$ cat src/rtl/muldiv_hilo_ctrl.sv
// muldiv_hilo_ctrl: iterative MULT/MULTU/DIV/DIVU sequencer that owns the
// architectural HI/LO registers, with pipeline stall, MTHI/MTLO and flush.
// Optional build macro MULDIV_DIV0_FAST_EN adds a div0 output and a short
// path that skips the iteration phase on divide-by-zero.
module muldiv_hilo_ctrl #(
    parameter int unsigned WIDTH = 32,
    parameter int unsigned STEPS = 32
) (
    input  logic             clk_in,
    input  logic             rst_in,
    input  logic             start,
    input  logic [1:0]       op,
    input  logic [WIDTH-1:0] RD1,
    input  logic [WIDTH-1:0] RD2,
    input  logic             mthi_we,
    input  logic             mtlo_we,
    input  logic             hilo_rd,
    input  logic             flush,
    output logic [WIDTH-1:0] HI,
    output logic [WIDTH-1:0] LO,
    output logic             busy,
    output logic             stall,
    output logic             done
`ifdef MULDIV_DIV0_FAST_EN
    ,
    output logic             div0
`endif
);

    localparam int unsigned CW = (STEPS > 1) ? $clog2(STEPS) : 1;

    typedef enum logic [1:0] {
        S_IDLE,
        S_PREP,
        S_CALC,
        S_FIX
    } state_t;

    state_t           state_q, state_d;
    logic [1:0]       op_q;
    logic [WIDTH-1:0] a_q, b_q;
    logic [WIDTH-1:0] mcand_q;   // multiplicand (mul) or divisor (div) magnitude
    logic [WIDTH-1:0] acc_hi_q;  // product high half / partial remainder
    logic [WIDTH-1:0] acc_lo_q;  // multiplier being consumed / dividend-quotient
    logic             neg_q, rneg_q, div0_q;
    logic [CW-1:0]    cnt_q;

    logic             signed_op, is_div;
    logic [WIDTH-1:0] mag_a, mag_b;
    logic [WIDTH:0]   mul_sum;
    logic [WIDTH:0]   div_shift;
    logic [WIDTH-1:0] div_diff;
    logic             div_ge;
    logic [WIDTH-1:0] step_hi, step_lo;
    logic [2*WIDTH-1:0] prod, prod_fix;
    logic [WIDTH-1:0] res_hi, res_lo;
    logic             accept;

    assign accept    = start && !flush;
    assign signed_op = ~op_q[0];
    assign is_div    = op_q[1];

    // State register
    always_ff @(posedge clk_in or posedge rst_in) begin
        if (rst_in) state_q <= S_IDLE;
        else        state_q <= state_d;
    end

    // Next-state logic and pipeline handshake outputs
    always_comb begin
        state_d = state_q;
        busy    = (state_q != S_IDLE);
        stall   = busy && (start || mthi_we || mtlo_we || hilo_rd);
        done    = (state_q == S_FIX) && !flush;
        case (state_q)
            S_IDLE: if (accept) state_d = S_PREP;
            S_PREP: begin
                if (flush) state_d = S_IDLE;
`ifdef MULDIV_DIV0_FAST_EN
                else if (is_div && (b_q == '0)) state_d = S_FIX;
`endif
                else state_d = S_CALC;
            end
            S_CALC: begin
                if (flush) state_d = S_IDLE;
                else if (cnt_q == CW'(STEPS - 1)) state_d = S_FIX;
            end
            S_FIX:   state_d = S_IDLE;
            default: state_d = S_IDLE;
        endcase
    end

`ifdef MULDIV_DIV0_FAST_EN
    assign div0 = done && div0_q;
`endif

    // Operand magnitudes, one iteration step, and sign-corrected results
    always_comb begin
        mag_a     = (signed_op && a_q[WIDTH-1]) ? ('0 - a_q) : a_q;
        mag_b     = (signed_op && b_q[WIDTH-1]) ? ('0 - b_q) : b_q;
        mul_sum   = {1'b0, acc_hi_q} + (acc_lo_q[0] ? {1'b0, mcand_q} : '0);
        div_shift = {acc_hi_q, acc_lo_q[WIDTH-1]};
        div_ge    = (div_shift >= {1'b0, mcand_q});
        // Only the low bits matter: when the subtraction is taken the true
        // difference is already below the divisor.
        div_diff  = div_shift[WIDTH-1:0] - mcand_q;
        if (is_div) begin
            step_hi = div_ge ? div_diff : div_shift[WIDTH-1:0];
            step_lo = {acc_lo_q[WIDTH-2:0], div_ge};
        end else begin
            step_hi = mul_sum[WIDTH:1];
            step_lo = {mul_sum[0], acc_lo_q[WIDTH-1:1]};
        end
        prod     = {acc_hi_q, acc_lo_q};
        prod_fix = neg_q ? ('0 - prod) : prod;
        if (!is_div) begin
            res_hi = prod_fix[2*WIDTH-1:WIDTH];
            res_lo = prod_fix[WIDTH-1:0];
        end else if (div0_q) begin
            res_hi = a_q;
            res_lo = '1;
        end else begin
            res_hi = rneg_q ? ('0 - acc_hi_q) : acc_hi_q;
            res_lo = neg_q  ? ('0 - acc_lo_q) : acc_lo_q;
        end
    end

    // Operand capture, sign preparation and iterative datapath
    always_ff @(posedge clk_in or posedge rst_in) begin
        if (rst_in) begin
            op_q     <= '0;
            a_q      <= '0;
            b_q      <= '0;
            mcand_q  <= '0;
            acc_hi_q <= '0;
            acc_lo_q <= '0;
            neg_q    <= 1'b0;
            rneg_q   <= 1'b0;
            div0_q   <= 1'b0;
            cnt_q    <= '0;
        end else begin
            case (state_q)
                S_IDLE: begin
                    if (accept) begin
                        op_q <= op;
                        a_q  <= RD1;
                        b_q  <= RD2;
                    end
                end
                S_PREP: begin
                    neg_q    <= signed_op && (a_q[WIDTH-1] ^ b_q[WIDTH-1]);
                    rneg_q   <= signed_op && a_q[WIDTH-1];
                    div0_q   <= is_div && (b_q == '0);
                    acc_hi_q <= '0;
                    acc_lo_q <= is_div ? mag_a : mag_b;
                    mcand_q  <= is_div ? mag_b : mag_a;
                    cnt_q    <= '0;
                end
                S_CALC: begin
                    acc_hi_q <= step_hi;
                    acc_lo_q <= step_lo;
                    cnt_q    <= cnt_q + 1'b1;
                end
                default: ;
            endcase
        end
    end

    // Architectural HI/LO: op results in FIX, MTHI/MTLO only while idle
    always_ff @(posedge clk_in or posedge rst_in) begin
        if (rst_in) begin
            HI <= '0;
            LO <= '0;
        end else if (state_q == S_FIX) begin
            if (!flush) begin
                HI <= res_hi;
                LO <= res_lo;
            end
        end else if (state_q == S_IDLE && !start) begin
            if (mthi_we) HI <= RD1;
            if (mtlo_we) LO <= RD1;
        end
    end

endmodule

$ cat config.mk
export PLATFORM = ihp-sg13g2
export DESIGN_NAME = muldiv_hilo_ctrl
export DESIGN_NICKNAME = d
export VERILOG_FILES = /design/src/rtl/muldiv_hilo_ctrl.sv
export SDC_FILE = /design/constraint.sdc
export NUM_CORES = 1
export LEC_CHECK = 0
export BUFFER_PORTS_ARGS = -buffer_cell sg13g2_buf_2
export CAP_MARGIN = 20
export CORE_UTILIZATION = 50
export CTS_CLUSTER_DIAMETER = 30
export CTS_CLUSTER_SIZE = 6
export DETAILED_ROUTE_END_ITERATION = 7
export PLACE_DENSITY = 0.78
export SYNTH_ARGS = -nofsm -noshare
export SYNTH_HDL_FRONTEND = slang
export SYNTH_SLANG_ARGS = --single-unit
$ cat constraint.sdc
create_clock -name clk_in -period 14.69 [get_ports clk_in]
set_input_delay 2.938 -clock clk_in [delete_from_list [all_inputs] [get_ports clk_in]]
set_output_delay 2.938 -clock clk_in [all_outputs]
set_load 0.01 [all_outputs]
======== Yosys cells after proc, flatten, opt, wreduce, memory -nomap -nowiden ========
Cells that the tools add are included.
W data, S select, Z words.
operators by class
  add/sub/neg operators ................... 8
  order comparisons ....................... 1
  equal/unequal tests ..................... 7
  multiplexer cells ....................... 31
  bitwise gates (word level) .............. 2
  reductions and logical operators ........ 24
operator list
  kind                     count
  $mux W32                 22
  $pmux W32 S2             2
  $sub A1 B32 Y32 const A  4
  $mux W64                 1
  $sub A1 B64 Y64 const A  1
  $add A32 B32 Y33         1
  $ge A33 B32 Y1           1
  $logic_not A32 Y1        1
  $sub A32 B32 Y32         1
  $pmux W5 S2              1
  $reduce_bool A2 Y1       5
  $logic_and A1 B1 Y1      8
  $mux W2                  4
  $pmux W2 S4              1
  $reduce_and A3 Y1        2
  $add A5 B1 Y5 const B    1
  $eq A5 B5 Y1 const B     1
  $eq A2 B2 Y1 const B     2
  $ne A2 B2 Y1 const B     2
  $reduce_and A2 Y1        2
  $logic_or A1 B1 Y1       3
  $ne A3 B3 Y1 const B     1
  $eq A2 B1 Y1 const B     1
  $logic_not A1 Y1         2
  other kinds (3)          3
storage, ports and cells
  flip-flop bits (word level) ............. 236
  bits of input ports ..................... 73

======== Logic depth before layout (Yosys ltp) ========
Gate-level depths: netlist of run 1.
  depth after elaboration ................. 6
  depth in mapped cells ................... 23

======== Least setup slack after synthesis of run 1 ========
Ideal clock, no wire load.
  kind .................................... input to output
  start ................................... in flush
  end ..................................... out done
  arrival time ............................ 3.424 ns
  data required time ...................... 11.752 ns
  slack ................................... 8.328 ns
  stages .................................. 4
  cell sequence ........................... nand2b_1 > buf_1 > inv_1 > buf_1
between the ends
  cells in the longest elaborated chain, start to end .. 2
ends and longest elaborated chain
  what                 RTL line  RTL
  start, declared      18        input logic flush,
  $logic_not A1 Y1     n/a
  $logic_and A1 B1 Y1  74        done = (state_q == S_FIX) && !flush;
  end, declared        23        output logic done
Every way passes these cells.

======== Worst setup path after layout of run 1 ========
Ends and elaborated chain as after synthesis.

==> results.md, run 1 <==
- The flow ran to the end, but the final reports show violations.
- The final reports fail on fanout limit.
- The antenna cell count is 0.
- The clock passes through at most 3 buffers.
- In the final layout, the share of cells above drive strength 1 is 0.0941.
- The congestion estimate from routability-driven global placement came to 0.531.
- The utilization after layout is 0.581.
- The most common cell type on the critical path is buf_2.
- For the pin with the worst max-slew slack, the measured transition is 0.618 ns.
- The power per cell area is 101 mW/mm².
- The fill cell total of the finished layout is 3642.
- Dividing the detail-routed wire length by the instance count gives 32.1 µm.
- The number of top-level design ports is 140.
- The critical path's largest stage delay is 0.33 ns.
- The most area-hungry cell type in the Yosys netlist is dfrbpq_1.
- The slowest stage of the critical path belongs to the cell inv_1.
- The residual antenna-violating net count after detailed routing is 0.
- The first global-routing pass estimated 141 mm of wire.
- The count of port buffers added during placement is 139.
- For the worst setup path, the data required time is 11.75 ns.
- Walking the worst path, the cells encountered are buf_2 -> nand2b_1 -> inv_1 -> buf_2.
- The class of the most critical setup path is primary input to primary output.
- The minimum period implied by the final worst setup slack is 6.73 ns.
- Summed over all nets, the switching power comes to 1.43 mW.
- The worst setup path is captured at a primary output.
- In the layout the commonest cells are o21ai_1, nand2_1, buf_1.
- The hold slack is 0.291 ns.
- The routed design uses 38.4 mm of Metal3 wire.
- The sequential cell fraction of total power is 0.318.
- From left edge to right edge, the die measures 302 µm.
- The share of total power dissipated in combinational logic is 0.360.
- The clock tree synthesis step divided the H-tree into 4 levels.
- The count of final max-slew check failures is 0.
- In the synthesized netlist, the number of instances is 2730.
- Broken down by cell family, the worst path's largest delay share belongs to buffers and inverters.
- Across the placement rows, the number of tap cells is 0.
- Leaving out fill and tap cells, the most frequent cell in the layout is o21ai_1.
- The number of global-route vias before repair came to 19100.
- The clock latency on the worst-skew pair is 0.41 ns.
- Of the total power, the share spent switching nets is 0.345.
- Data on the critical path arrives at its endpoint at 3.79 ns.
- The area overhead of the layout relative to synthesis is 15.2%.
- The number of nets in the synthesized netlist is 2803.
- Summed over all nets, wire length on Metal4 after detailed routing comes to 11.0 mm.
- The synthesized area is 0.0356 mm².
- The aggregate global-route resource usage is 0.133.
- The share of total power dissipated in the clock network is 0.322.
- Of all nets on the critical path, the largest fanout is 6.
- The clock tree root buffer cell is buf_8.
- Setup violations remaining at the end of the flow were counted as 0.
- Measured against its own limit, the worst slew margin works out to 0.753.
- The proportion of netlist area held by the largest area contributor is 0.325.
- The floorplan step defined a die boundary enclosing 0.0910 mm².
- The first TritonRoute pass finished after 5 iterations.
- The number of flip-flops and latches in the synthesized netlist is 236.
- Clock-pin slew was measured on the worst setup and hold paths at 0.02 ns.
- The classification of the worst-slack hold path is flop to flop.
- For the final routed database, the setup TNS stands at 0 ns.
- The post-cts sizing count is 0.
- The number of max-fanout violations in the final report is 1.
- The share of the cycle needed by the critical path after routing is 0.458.
- The initial antenna violation count is 0.
- The post-detailed-route via-to-cell ratio is 7.14.
- For this run, design rule violations remaining after detail routing come to 0.
- The total half-perimeter wirelength after legalization and detailed placement is 74.1 mm.
- Setup repair after global routing left no endpoint under its margin.
- The clock skew after layout is 0.0119 ns.
- The highest clock rate is 149 MHz.
- The number of distinct standard cells referenced by the synthesized netlist is 31.
- For this block, wires on Metal2 add up to 44.7 mm.
- Dividing the synthesized area by the synthesized cell count gives 13.0 µm².
- In this run the post-CTS setup repair buffer count came out at 0.
- The clock net in this run drives a total of 236 sinks.
- STA classifies the critical path startpoint as a primary input.
- The number of clock buffers inserted by TritonCTS is 86.
- The number of rows in the core area is 70.
- The clock tree from TritonCTS is done.
- After floorplanning, the core was sized to cover 0.0705 mm².
- The number of hold-repair buffers added at the cts stage is 0.
- The total number of yosys warnings is 1.
- The analysis attributes to cell leakage a power of 2160 nW.
- The sequential share of the synthesized area is 0.325.
- The routed layout has 21000 vias.
- The critical path contains buffers and inverters numbering 3 combined.
- Entering global routing, the biggest net connects 17 pins.
- The initial utilization of the core area, before any placement, comes to 0.505.
- Summed over all layers, the global routing overflow is 0.
- The internal portion of the total power is 2.71 mW.
- After the first detailed-routing iteration, the DRC count stood at 2061.
- VDD sags by at most 2.04 mV.
- The number of maximum-capacitance constraint violations is 0.
- The total length of routed wires is 94.4 mm.
- The number of nets in the layout is 2964.
- The vertical die dimension is 302 µm.
- By area the synthesized netlist is led by dfrbpq_1, o21ai_1, nand2_1, xnor2_1, buf_1.
- The final-report hold violation count is 0.
## per-stage QoR
step                      instances  worst slack, ns  instance area, µm²  power [mW]
after global placement         2803             8.02               36200        2.70
after CTS                      2943             8.03               41000        4.10
after floorplan                2730             7.55               35600        2.40
after global routing           2943             7.96               41000        4.32
after detailed placement       2803             8.04               36200        2.75
final                          2943             7.96               41000        4.15
## power by group through the flow
stage	Sequential (mW)	Clock, mW	Combinational [mW]
2_1_floorplan	1.17	0	1.22
3_3_place_gp	1.31	0	1.39
3_5_place_dp	1.32	0	1.43
4_1_cts	1.31	1.33	1.46
5_1_grt	1.34	1.36	1.62
6_report	1.32	1.33	1.49
## synthesized netlist by cell type
master    number
inv_1        111
nand3_1       94
or4_1          7
nor3_2         2
nand3b_1      23
a221oi_1      60
buf_1        315
a21oi_1      139
nor2b_1       36
and4_1         3
nand4_1       13
nor4_1        16
mux2_1       100
or3_1         13
xor2_1        80
nor2_1       138
nor3_1        40
a22oi_1       54
a21o_1        52
buf_8          2
or2_1         34
xnor2_1      166
buf_4         13
nor4_2         8
o21ai_1      434
nand2_1      395
and3_1         3
buf_2         32
and2_1        32
nand2b_1      79
dfrbpq_1     236
## kinds of logic (layout without fill, tap and decap cells)
group / after synthesis / after routing / synth area share
AO/OA/AOI/OAI: 739 / 739 / 0.206
XOR/XNOR: 246 / 246 / 0.100
buffers and inverters: 473 / 686 / 0.0961
flip-flops: 236 / 236 / 0.325
multiplexers: 100 / 100 / 0.0510
AND/OR/NAND/NOR: 936 / 936 / 0.222
## registers in the layout (all words and copies together) (netlist names)
| register | cells |
|---|---|
| op_q | 2 |
| acc_hi_q | 32 |
| neg_q | 1 |
| div0_q | 1 |
| rneg_q | 1 |
| cnt_q | 5 |
| mcand_q | 32 |
| state_q | 2 |
| HI | 32 |
| a_q | 32 |
| acc_lo_q | 32 |
| LO | 32 |
| b_q | 32 |
## worst reg2reg max path, stage by stage (launching register included)
cell	delay, ns
dfrbpq_1	0.29
or4_1	0.31
nor4_2	0.21
nand4_1	0.32
nor4_2	0.22
nand3b_1	0.26
or4_1	0.26
or3_1	0.19
or3_1	0.24
or4_1	0.35
buf_1	0.20
o21ai_1	0.15
xnor2_1	0.10
o21ai_1	0.17
nor2_1	0.07
a21oi_1	0.08
o21ai_1	0.06
## final cells by class
type / count / area, µm² / share of cell area
Clock buffer: 104 / 4540 / 0.111
Clock inverter: 36 / 261 / 0.00638
Inverter: 111 / 604 / 0.0147
Multi-Input combinational cell: 2021 / 20600 / 0.503
Sequential cell: 236 / 11600 / 0.282
Timing Repair Buffer: 435 / 3410 / 0.0832
## layer usage
layer	part of all wire	GRT usage
Metal2	0.47	0.336
Metal5	0.0032	0
Metal4	0.12	0.0179
Metal3	0.41	0.193
## final timing paths
kind / startpoint / end / slack (ns) / cells after the start
worst max-delay path: flush / done / 7.96 / 4
worst min-delay path: HI[16] / HI[16] / 0.29 / 2
worst max register to register: acc_lo_q[0] / HI[25] / 11.09 / 16
worst min register to register: HI[16] / HI[16] / 0.29 / 2
max in group asynchronous: rst_in / acc_hi_q[21] / 10.24 / 9
min in group asynchronous: rst_in / LO[11] / 2.80 / 2
(Power assumes the default switching activity.)
==> inputs of run 2 (changes only) <==
--- a/config.mk
+++ b/config.mk
@@ -5,13 +5,14 @@
 export SDC_FILE = /design/constraint.sdc
 export NUM_CORES = 1
 export LEC_CHECK = 0
+export ABC_AREA = 1
 export BUFFER_PORTS_ARGS = -buffer_cell sg13g2_buf_2
 export CAP_MARGIN = 20
 export CORE_UTILIZATION = 50
 export CTS_CLUSTER_DIAMETER = 30
 export CTS_CLUSTER_SIZE = 6
 export DETAILED_ROUTE_END_ITERATION = 7
-export PLACE_DENSITY = 0.78
+export PLACE_DENSITY = 0.82
 export SYNTH_ARGS = -nofsm -noshare
 export SYNTH_HDL_FRONTEND = slang
 export SYNTH_SLANG_ARGS = --single-unit
==> constraint.sdc (replaced) <==
create_clock -name clk_in -period 5.9 [get_ports clk_in]
set_input_delay 1.18 -clock clk_in [delete_from_list [all_inputs] [get_ports clk_in]]
set_output_delay 1.18 -clock clk_in [all_outputs]
set_load 0.01 [all_outputs]
==> results.md, run 2 <==
- The count of port buffers added during placement came to 139 (unchanged).
- The synthesized area per cell is 12.2 µm² (-6.5%).
- The post-route non-filler standard cell count is 3034 (+3.1%).
- The count of final max-slew check failures came to 0 (unchanged).
- The total placed cells including tap cells is 2890 (+3.1%).
- The number of distinct standard cells referenced by the synthesized netlist is 34 (+9.7%).
- The slew at the pin closest to its max-slew limit is 0.462 ns (-0.156 ns).
- After synthesis, the most frequently instantiated cells are nand2_1, a21oi_1, inv_1.
- The sequential share of the synthesized area is 0.353 (+0.0280).
- Dividing the final minimum period by the clock period gives 0.717.
- The hold slack is 0.292 ns (+0.00155 ns).
- The library cells used most frequently in the layout, excluding fill and tap cells, are nand2_1, a21oi_1, inv_1.
- The number of top-level design ports is 140 (unchanged).
- Counting I/O delays and the setup requirement, the final critical path takes 4.23 ns.
- The highest layer touched by signal routing is Metal5.
- The total overflow reported by the global router is 0 (unchanged).
- The required time of the worst setup path is 6.16 ns (-5.59 ns).
- The final-report hold violation count is 0 (unchanged).
- The number of maximum-capacitance constraint violations is 0 (unchanged).
- The dominant register cell in the synthesized netlist is dfrbpq_1.
- The post-layout instance area came to 0.0389 mm² (-4.9%).
- The total half-perimeter wirelength after legalization and detailed placement is 67.6 mm (-8.9%).
- The proportion of layout cells with a drive suffix above 1 is 0.113 (+0.0193).
- Setup repair after global routing left no endpoint under its margin.
- The detailed router's first-iteration violation count is 1876 (-9.0%).
- The proportion of netlist area held by the largest area contributor was 0.353 (+0.0280).
- The worst path setup slack after routing was 1.67 ns (-6.29 ns).
- The power per cell area came to 290 mW/mm² (+190%).
- The via total after detailed routing was 20500 (-2.5%).
- TritonCTS built the clock tree.
- The synthesized area is 0.0328 mm² (-7.9%).
- The worst-path maximum fanout is 7 (+1).
- The total nets after synthesis is 2763 (-1.4%).
- The number of tap cells inserted is 0 (unchanged).
- The initial core utilization is 0.506 (+0.00185).
- The number of levels the H-tree was split into came to 4 (unchanged).
- By instance count, the leading cell after synthesis is nand2_1.
- The routed wire length on Metal3 is 37.5 mm (-2.3%).
- The critical path is of the flop to flop type.
- The worst slew margin relative to its limit is 0.816 (+0.0623).
- The largest net degree at the start of global routing is 17 (unchanged).
- The detailed-routing iteration count for the pre-antenna-repair pass was 5 (unchanged).
- The leakage power of the design was 1910 nW (-12%).
- The number of nets in the layout was 3049 (+2.9%).
- The number of flip-flops and latches in the synthesized netlist is 236 (unchanged).
- The setup TNS is 0 ns (unchanged).
- For this run, the top clock speed supported by timing is 236 MHz.
- The residual antenna-violating net count after detailed routing came to 0 (unchanged).
- The worst slack at placement is 1.91 ns (-6.13 ns).
- The post-cts sizing count came to 0 (unchanged).
- The placer congestion estimate is 0.553 (+4.1%).
- The dominant delay contributor by cell family on the critical path is simple AND/OR/NAND/NOR gates.
- The cell area reported after detailed placement came to 0.0341 mm² (-5.8%).
- The die outline width is 291 µm (-3.6%).
- The cell sitting at the root of the clock tree is a buf_8.
- The synthesized design spends more area on one cell type than any other, namely dfrbpq_1.
- The residual DRC count is 0 (unchanged).
- The post-detailed-route via-to-cell ratio was 6.75 (-5.4%).
- The area of the die came to 0.0846 mm² (-7.0%).
- The power consumption is 11.3 mW (+170%).
- The buffer depth of the longest clock path is 3 (unchanged).
- The vertical die dimension is 291 µm (-3.6%).
- The clock skew after layout was 0.0140 ns (+0.00207 ns).
- The number of max-fanout violations in the final report is 1 (unchanged).
- The worst voltage drop across the vdd grid is 8.22 mV (+300%).
- The Metal2 routed wirelength after detailed routing was 40.9 mm (-8.5%).
- The antenna cell count is 0 (unchanged).
- The Metal4 layer wire length in the routed design is 8.98 mm (-18%).
- Ranked by total cell area, the synthesized netlist is headed by dfrbpq_1, a21oi_1, nand2_1, o21ai_1, nor2_1.
- The number of hold-repair buffers added at the cts stage is 0 (unchanged).
- The number of global-route vias before repair was 19000 (-0.64%).
- The clock transition at the registers of the reported paths is 0.02 ns (about the same).
- The aggregate global-route resource usage is 0.133 (+0.000326).
- The initial antenna violation count is 0 (unchanged).
- The routed length per placed instance is 28.9 µm (-10%).
- The number of buffer and inverter stages on the critical path is 10 (+7).
- The classification of the worst-slack hold path is flop to flop.
- For this design, the slowest cell found on the critical path is dfrbpq_1.
- The utilization after layout is 0.602 (+0.0209).
- The library cell used most frequently in the layout, excluding fill and tap cells, is nand2_1.
- The worst setup path is captured at a flop.
- The area overhead of the layout relative to synthesis is 18.9%.
- The synthesized netlist cell count is 2690 (-1.5%).
- The total length of routed wires is 87.6 mm (-7.2%).
- The number of rows in the core area was 67 (-4.3%).
- The run finished, with violations left.
- The number of clock buffers inserted by TritonCTS is 84 (-2.3%).
- STA classifies the critical path startpoint as a flop.
- The total number of yosys warnings is 1 (unchanged).
- The final number of setup-violating endpoints was 0 (unchanged).
- The clock latency on the worst-skew pair was 0.41 ns (about the same).
- The global-route wire length before repair is 133 mm (-5.1%).
- The critical path's largest stage delay is 0.31 ns (-0.02 ns).
- The most numerous cell type found on the critical path is nor2_2.
- The standard cell core area is 0.0647 mm² (-8.3%).
- The clock sink count is 236 (unchanged).
- The final reports fail on fanout limit.
- The arrival time of data at the critical path endpoint was 4.49 ns (+0.70 ns).
- The post-CTS setup buffer count is 0 (unchanged).
==> run 2: cell count changes after synthesis, sizes merged, moves of 64 or more <==
cell / previous run / this run
o21ai: 434 / 237
mux2: 100 / 6
nor2: 138 / 249
nand2: 395 / 480
a21oi: 139 / 407
buf: 362 / 194
xor2: 80 / 9
nand3: 94 / 158
inv: 111 / 302
==> run 2: where the power goes <==
part           internal, mW  switching (mW)  total, mW
Sequential             3.12           0.359       3.48
Combinational          1.47            2.98       4.45
Clock                  2.51           0.858       3.37
==> run 2: area by class of cell <==
class / instances / area, µm²
Clock buffer: 106 / 4590
Timing Repair Buffer: 395 / 3120
Fill cell: 3328 / 25700
Sequential cell: 236 / 11600
Clock inverter: 38 / 281
Inverter: 302 / 1730
Multi-Input combinational cell: 1957 / 17700
==> run 2: final timing paths <==
check | from | to | slack (ns) | cells past startpoint
min in group asynchronous | rst_in | a_q[25] | 1.14 | 2
worst min register to register | cnt_q[1] | cnt_q[1] | 0.29 | 1
worst max-delay path | acc_lo_q[0] | HI[25] | 1.67 | 41
worst min-delay path | cnt_q[1] | cnt_q[1] | 0.29 | 1
worst max register to register | acc_lo_q[0] | HI[25] | 1.67 | 41
max in group asynchronous | rst_in | b_q[14] | 3.42 | 8
==> run 2: kinds of logic (layout without fill, tap and decap cells) <==
group / count (synthesis) / in the layout / share of synthesized area
xor gates and xnor gates: 117 / 117 / 0.0519
and+or+nand+nor: 1051 / 1051 / 0.256
DFF: 236 / 236 / 0.353
buffers and inverters: 497 / 841 / 0.108
AOI/OAI and AO/OA: 783 / 783 / 0.228
muxes: 6 / 6 / 0.00332
==> run 2: per-layer routing <==
metal / vias up / GRT usage
Metal2: 9419 / 0.330
Metal4: 26 / 0.0144
Metal1: 9701 / -
Metal3: 1330 / 0.202
Metal5: - / 0
==> run 2: worst register-to-register path: cells and delay by family (launching register included) <==
family / cells / stage delay [ns]
buffers and inverters: 10 / 0.76
DFF: 1 / 0.31
AOI/OAI and AO/OA: 6 / 0.64
and+or+nand+nor: 25 / 2.38
==> inputs of run 3 (changes only) <==
--- a/config.mk
+++ b/config.mk
@@ -5,14 +5,14 @@
 export SDC_FILE = /design/constraint.sdc
 export NUM_CORES = 1
 export LEC_CHECK = 0
-export ABC_AREA = 1
+export ABC_AREA = 0
 export BUFFER_PORTS_ARGS = -buffer_cell sg13g2_buf_2
 export CAP_MARGIN = 20
 export CORE_UTILIZATION = 50
 export CTS_CLUSTER_DIAMETER = 30
 export CTS_CLUSTER_SIZE = 6
 export DETAILED_ROUTE_END_ITERATION = 7
-export PLACE_DENSITY = 0.82
+export PLACE_DENSITY = 0.78
 export SYNTH_ARGS = -nofsm -noshare
 export SYNTH_HDL_FRONTEND = slang
 export SYNTH_SLANG_ARGS = --single-unit
==> constraint.sdc (replaced) <==
create_clock -name clk_in -period 4.41 [get_ports clk_in]
set_input_delay 0.882 -clock clk_in [delete_from_list [all_inputs] [get_ports clk_in]]
set_output_delay 0.882 -clock clk_in [all_outputs]
set_load 0.01 [all_outputs]
==> results.md, run 3 (synthesized netlist as in run 1, its figures left out) <==
- The number of hold-repair buffers added at the cts stage was 0 (unchanged).
- The total placed cells including tap cells is 2802 (-3.0%).
- The area used by multi-input combinational logic is 0.0206 mm² (+17%).
- The worst-path maximum fanout is 8 (+1).
- The cell sitting at the root of the clock tree is a buf_8.
- The aggregate global-route resource usage was 0.136 (+0.00292).
- The number of max-fanout violations in the final report is 1 (unchanged).
- The area overhead of the layout relative to synthesis is 15.4%.
- The antenna cell count is 0 (unchanged).
- The clock transition at the registers of the reported paths came to 0.02 ns (about the same).
- The slew at the pin closest to its max-slew limit came to 0.549 ns (+0.0870 ns).
- The vertical die dimension is 302 µm (+3.7%).
- The cell that appears most often on the critical path is or4_1.
- The number of global-route vias before repair is 19400 (+2.1%).
- The post-detailed-route via-to-cell ratio came to 7.22 (+6.9%).
- The length in cells of the worst reg-to-reg path is 16 (-61%).
- The share of the cycle needed by the critical path after routing is 0.800 (+0.0827).
- The critical path's largest stage delay was 0.35 ns (+0.04 ns).
- The library cells used most frequently in the layout, excluding fill and tap cells, are o21ai_1, nand2_1, buf_1.
- The buffer depth of the longest clock path is 3 (unchanged).
- The total half-perimeter wirelength after legalization and detailed placement came to 75.4 mm (+12%).
- The count of final max-slew check failures is 0 (unchanged).
- The number of rows in the core area is 70 (+4.5%).
- The critical path goes through or4_1 -> nor4_2 -> nand4_1 -> nor4_2 -> nand3b_1 -> or4_1 -> or3_1 -> or3_1 -> or4_1 -> buf_1 -> buf_1 -> nand2b_1 -> nand3_1 -> o21ai_1 -> nand2b_1 -> nand3_1.
- The global-route layer with the greatest usage is Metal2.
- The detailed-routing iteration count for the pre-antenna-repair pass is 5 (unchanged).
- The worst setup path is captured at a flop.
- The detailed router's first-iteration violation count is 2337 (+25%).
- The routing usage on Metal4 is 0.0159 (+0.00153).
- The initial core utilization came to 0.505 (-0.00185).
- The placer congestion estimate is 0.581 (+5.2%).
- The routed length per placed instance is 32.8 µm (+14%).
- The number of top-level design ports is 140 (unchanged).
- The worst slew margin relative to its limit is 0.781 (-0.0347).
- The clock sink count is 236 (unchanged).
- The routed wire length on Metal3 is 39.5 mm (+5.3%).
- The classification of the worst-slack hold path is flop to flop.
- The worst setup path is of the flop to flop kind.
- The arrival time of data at the critical path endpoint came to 3.81 ns (-0.68 ns).
- The total length of routed wires is 96.8 mm (+11%).
- The sequential cell area in the final layout is 0.0116 mm² (unchanged).
- The worst voltage drop across the vdd grid is 12.3 mV (+50%).
- The number of nets in the layout is 2963 (-2.8%).
- The Metal3 track demand over resource in global routing is 0.198 (-0.00341).
- The startpoint of the most critical hold path is HI[24].
- The startpoint of the worst register-to-register path is acc_lo_q[3].
- The fill cell total of the finished layout is 3632 (+9.1%).
- The number of tap cells inserted came to 0 (unchanged).
- STA classifies the critical path startpoint as a flop.
- The count of port buffers added during placement is 139 (unchanged).
- The Metal4 layer wire length in the routed design came to 10.8 mm (+20%).
- The residual DRC count is 0 (unchanged).
- The die outline width is 302 µm (+3.7%).
- The run finished, with violations left.
- The setup TNS came to 0 ns (unchanged).
- The leakage power of the design is 2160 nW (+13%).
- The required time of the worst setup path is 4.69 ns (-1.47 ns).
- The post-cts sizing count is 0 (unchanged).
- The checks that failed: fanout limit.
- The number of maximum-capacitance constraint violations is 0 (unchanged).
- The global-route wire length before repair came to 144 mm (+7.7%).
- The highest clock rate is 284 MHz (+20%).
- The initial antenna violation count is 0 (unchanged).
- The residual antenna-violating net count after detailed routing is 0 (unchanged).
- The total overflow reported by the global router was 0 (unchanged).
- The Metal2 routed wirelength after detailed routing was 46.0 mm (+12%).
- The area of the die came to 0.0910 mm² (+7.5%).
- The Metal2 usage was 0.344 (+0.0141).
- Tracing the worst setup path back leads to its startpoint at acc_lo_q[3].
- The proportion of layout cells with a drive suffix above 1 is 0.0942 (-0.0191).
- The final-report hold violation count is 0 (unchanged).
- The via total after detailed routing is 21300 (+4.0%).
- The critical path capture point is HI[13].
- The post-route non-filler standard cell count is 2950 (-2.8%).
- The library cell used most frequently in the layout, excluding fill and tap cells, is o21ai_1.
- In this run the critical register-to-register path is captured at HI[13].
- The clock tree from TritonCTS is done.
- The number of clock buffers inserted by TritonCTS came to 86 (+2.4%).
- The minimum period implied by the final worst setup slack is 3.53 ns (-0.703 ns).
- The clock skew after layout is 0.0119 ns (-0.00202 ns).
- The standard cell core area is 0.0705 mm² (+9.0%).
- The final number of setup-violating endpoints is 0 (unchanged).
- The clock latency on the worst-skew pair was 0.41 ns (about the same).
- The power per cell area is 340 mW/mm² (+17%).
- The largest net degree at the start of global routing is 17 (unchanged).
- Setup repair after global routing left no endpoint under its margin.
- The number of levels the H-tree was split into was 4 (unchanged).
- The largest individual stage delay along the critical path comes from the cell nand4_1.
- The post-CTS setup buffer count came to 0 (unchanged).
- The reg2reg setup slack is 0.88 ns (-0.79 ns).
==> run 3: worst min-delay path by stage <==
stage	endpoint	slack [ns]	cells past startpoint
after floorplan	a_q[4]	0.28	2
after global placement	HI[25]	0.28	2
after detailed placement	HI[24]	0.29	2
after CTS	HI[24]	0.29	2
after global routing	HI[24]	0.30	2
final	HI[24]	0.29	2
==> run 3: area by class of cell <==
| cell class | instances | area share |
|---|---|---|
| Multi-Input combinational cell | 2021 | 0.502 |
| Sequential cell | 236 | 0.282 |
| Clock buffer | 108 | 0.113 |
| Timing Repair Buffer | 434 | 0.0829 |
| Inverter | 111 | 0.0148 |
| Clock inverter | 40 | 0.00627 |
==> run 3: stage by stage <==
step	power [mW]	cell area (µm²)	hold slack [ns]	setup WS (ns)	util
after floorplan	7.96	35600	0.282	1.30	-
after CTS	13.8	41100	0.292	1.00	0.582
after detailed placement	9.21	36200	0.286	1.08	0.513
after global placement	9.06	36200	0.279	1.24	0.513
final	13.9	41100	0.289	0.884	0.582
after global routing	14.5	41100	0.303	0.678	0.582
==> run 3: critical path, delay by kind of cell, from the launching register on <==
family	cells	cell delay, ns
buffers and inverters	2	0.36
AND/OR/NAND/NOR	13	2.74
flip-flops	1	0.23
AO/OA/AOI/OAI	1	0.08
==> run 3: routing by layer <==
layer   vias to the layer above  part of all wire
Metal1                     9723                 -
Metal2                    10000              0.48
Metal3                     1515              0.41
Metal4                       36              0.11
Metal5                        -            0.0047
==> run 3: where the power goes <==
| group | total, mW | switching (mW) | internal (mW) |
|---|---|---|---|
| Combinational | 5.04 | 3.05 | 1.99 |
| Clock | 4.53 | 1.15 | 3.38 |
| Sequential | 4.38 | 0.644 | 3.73 |
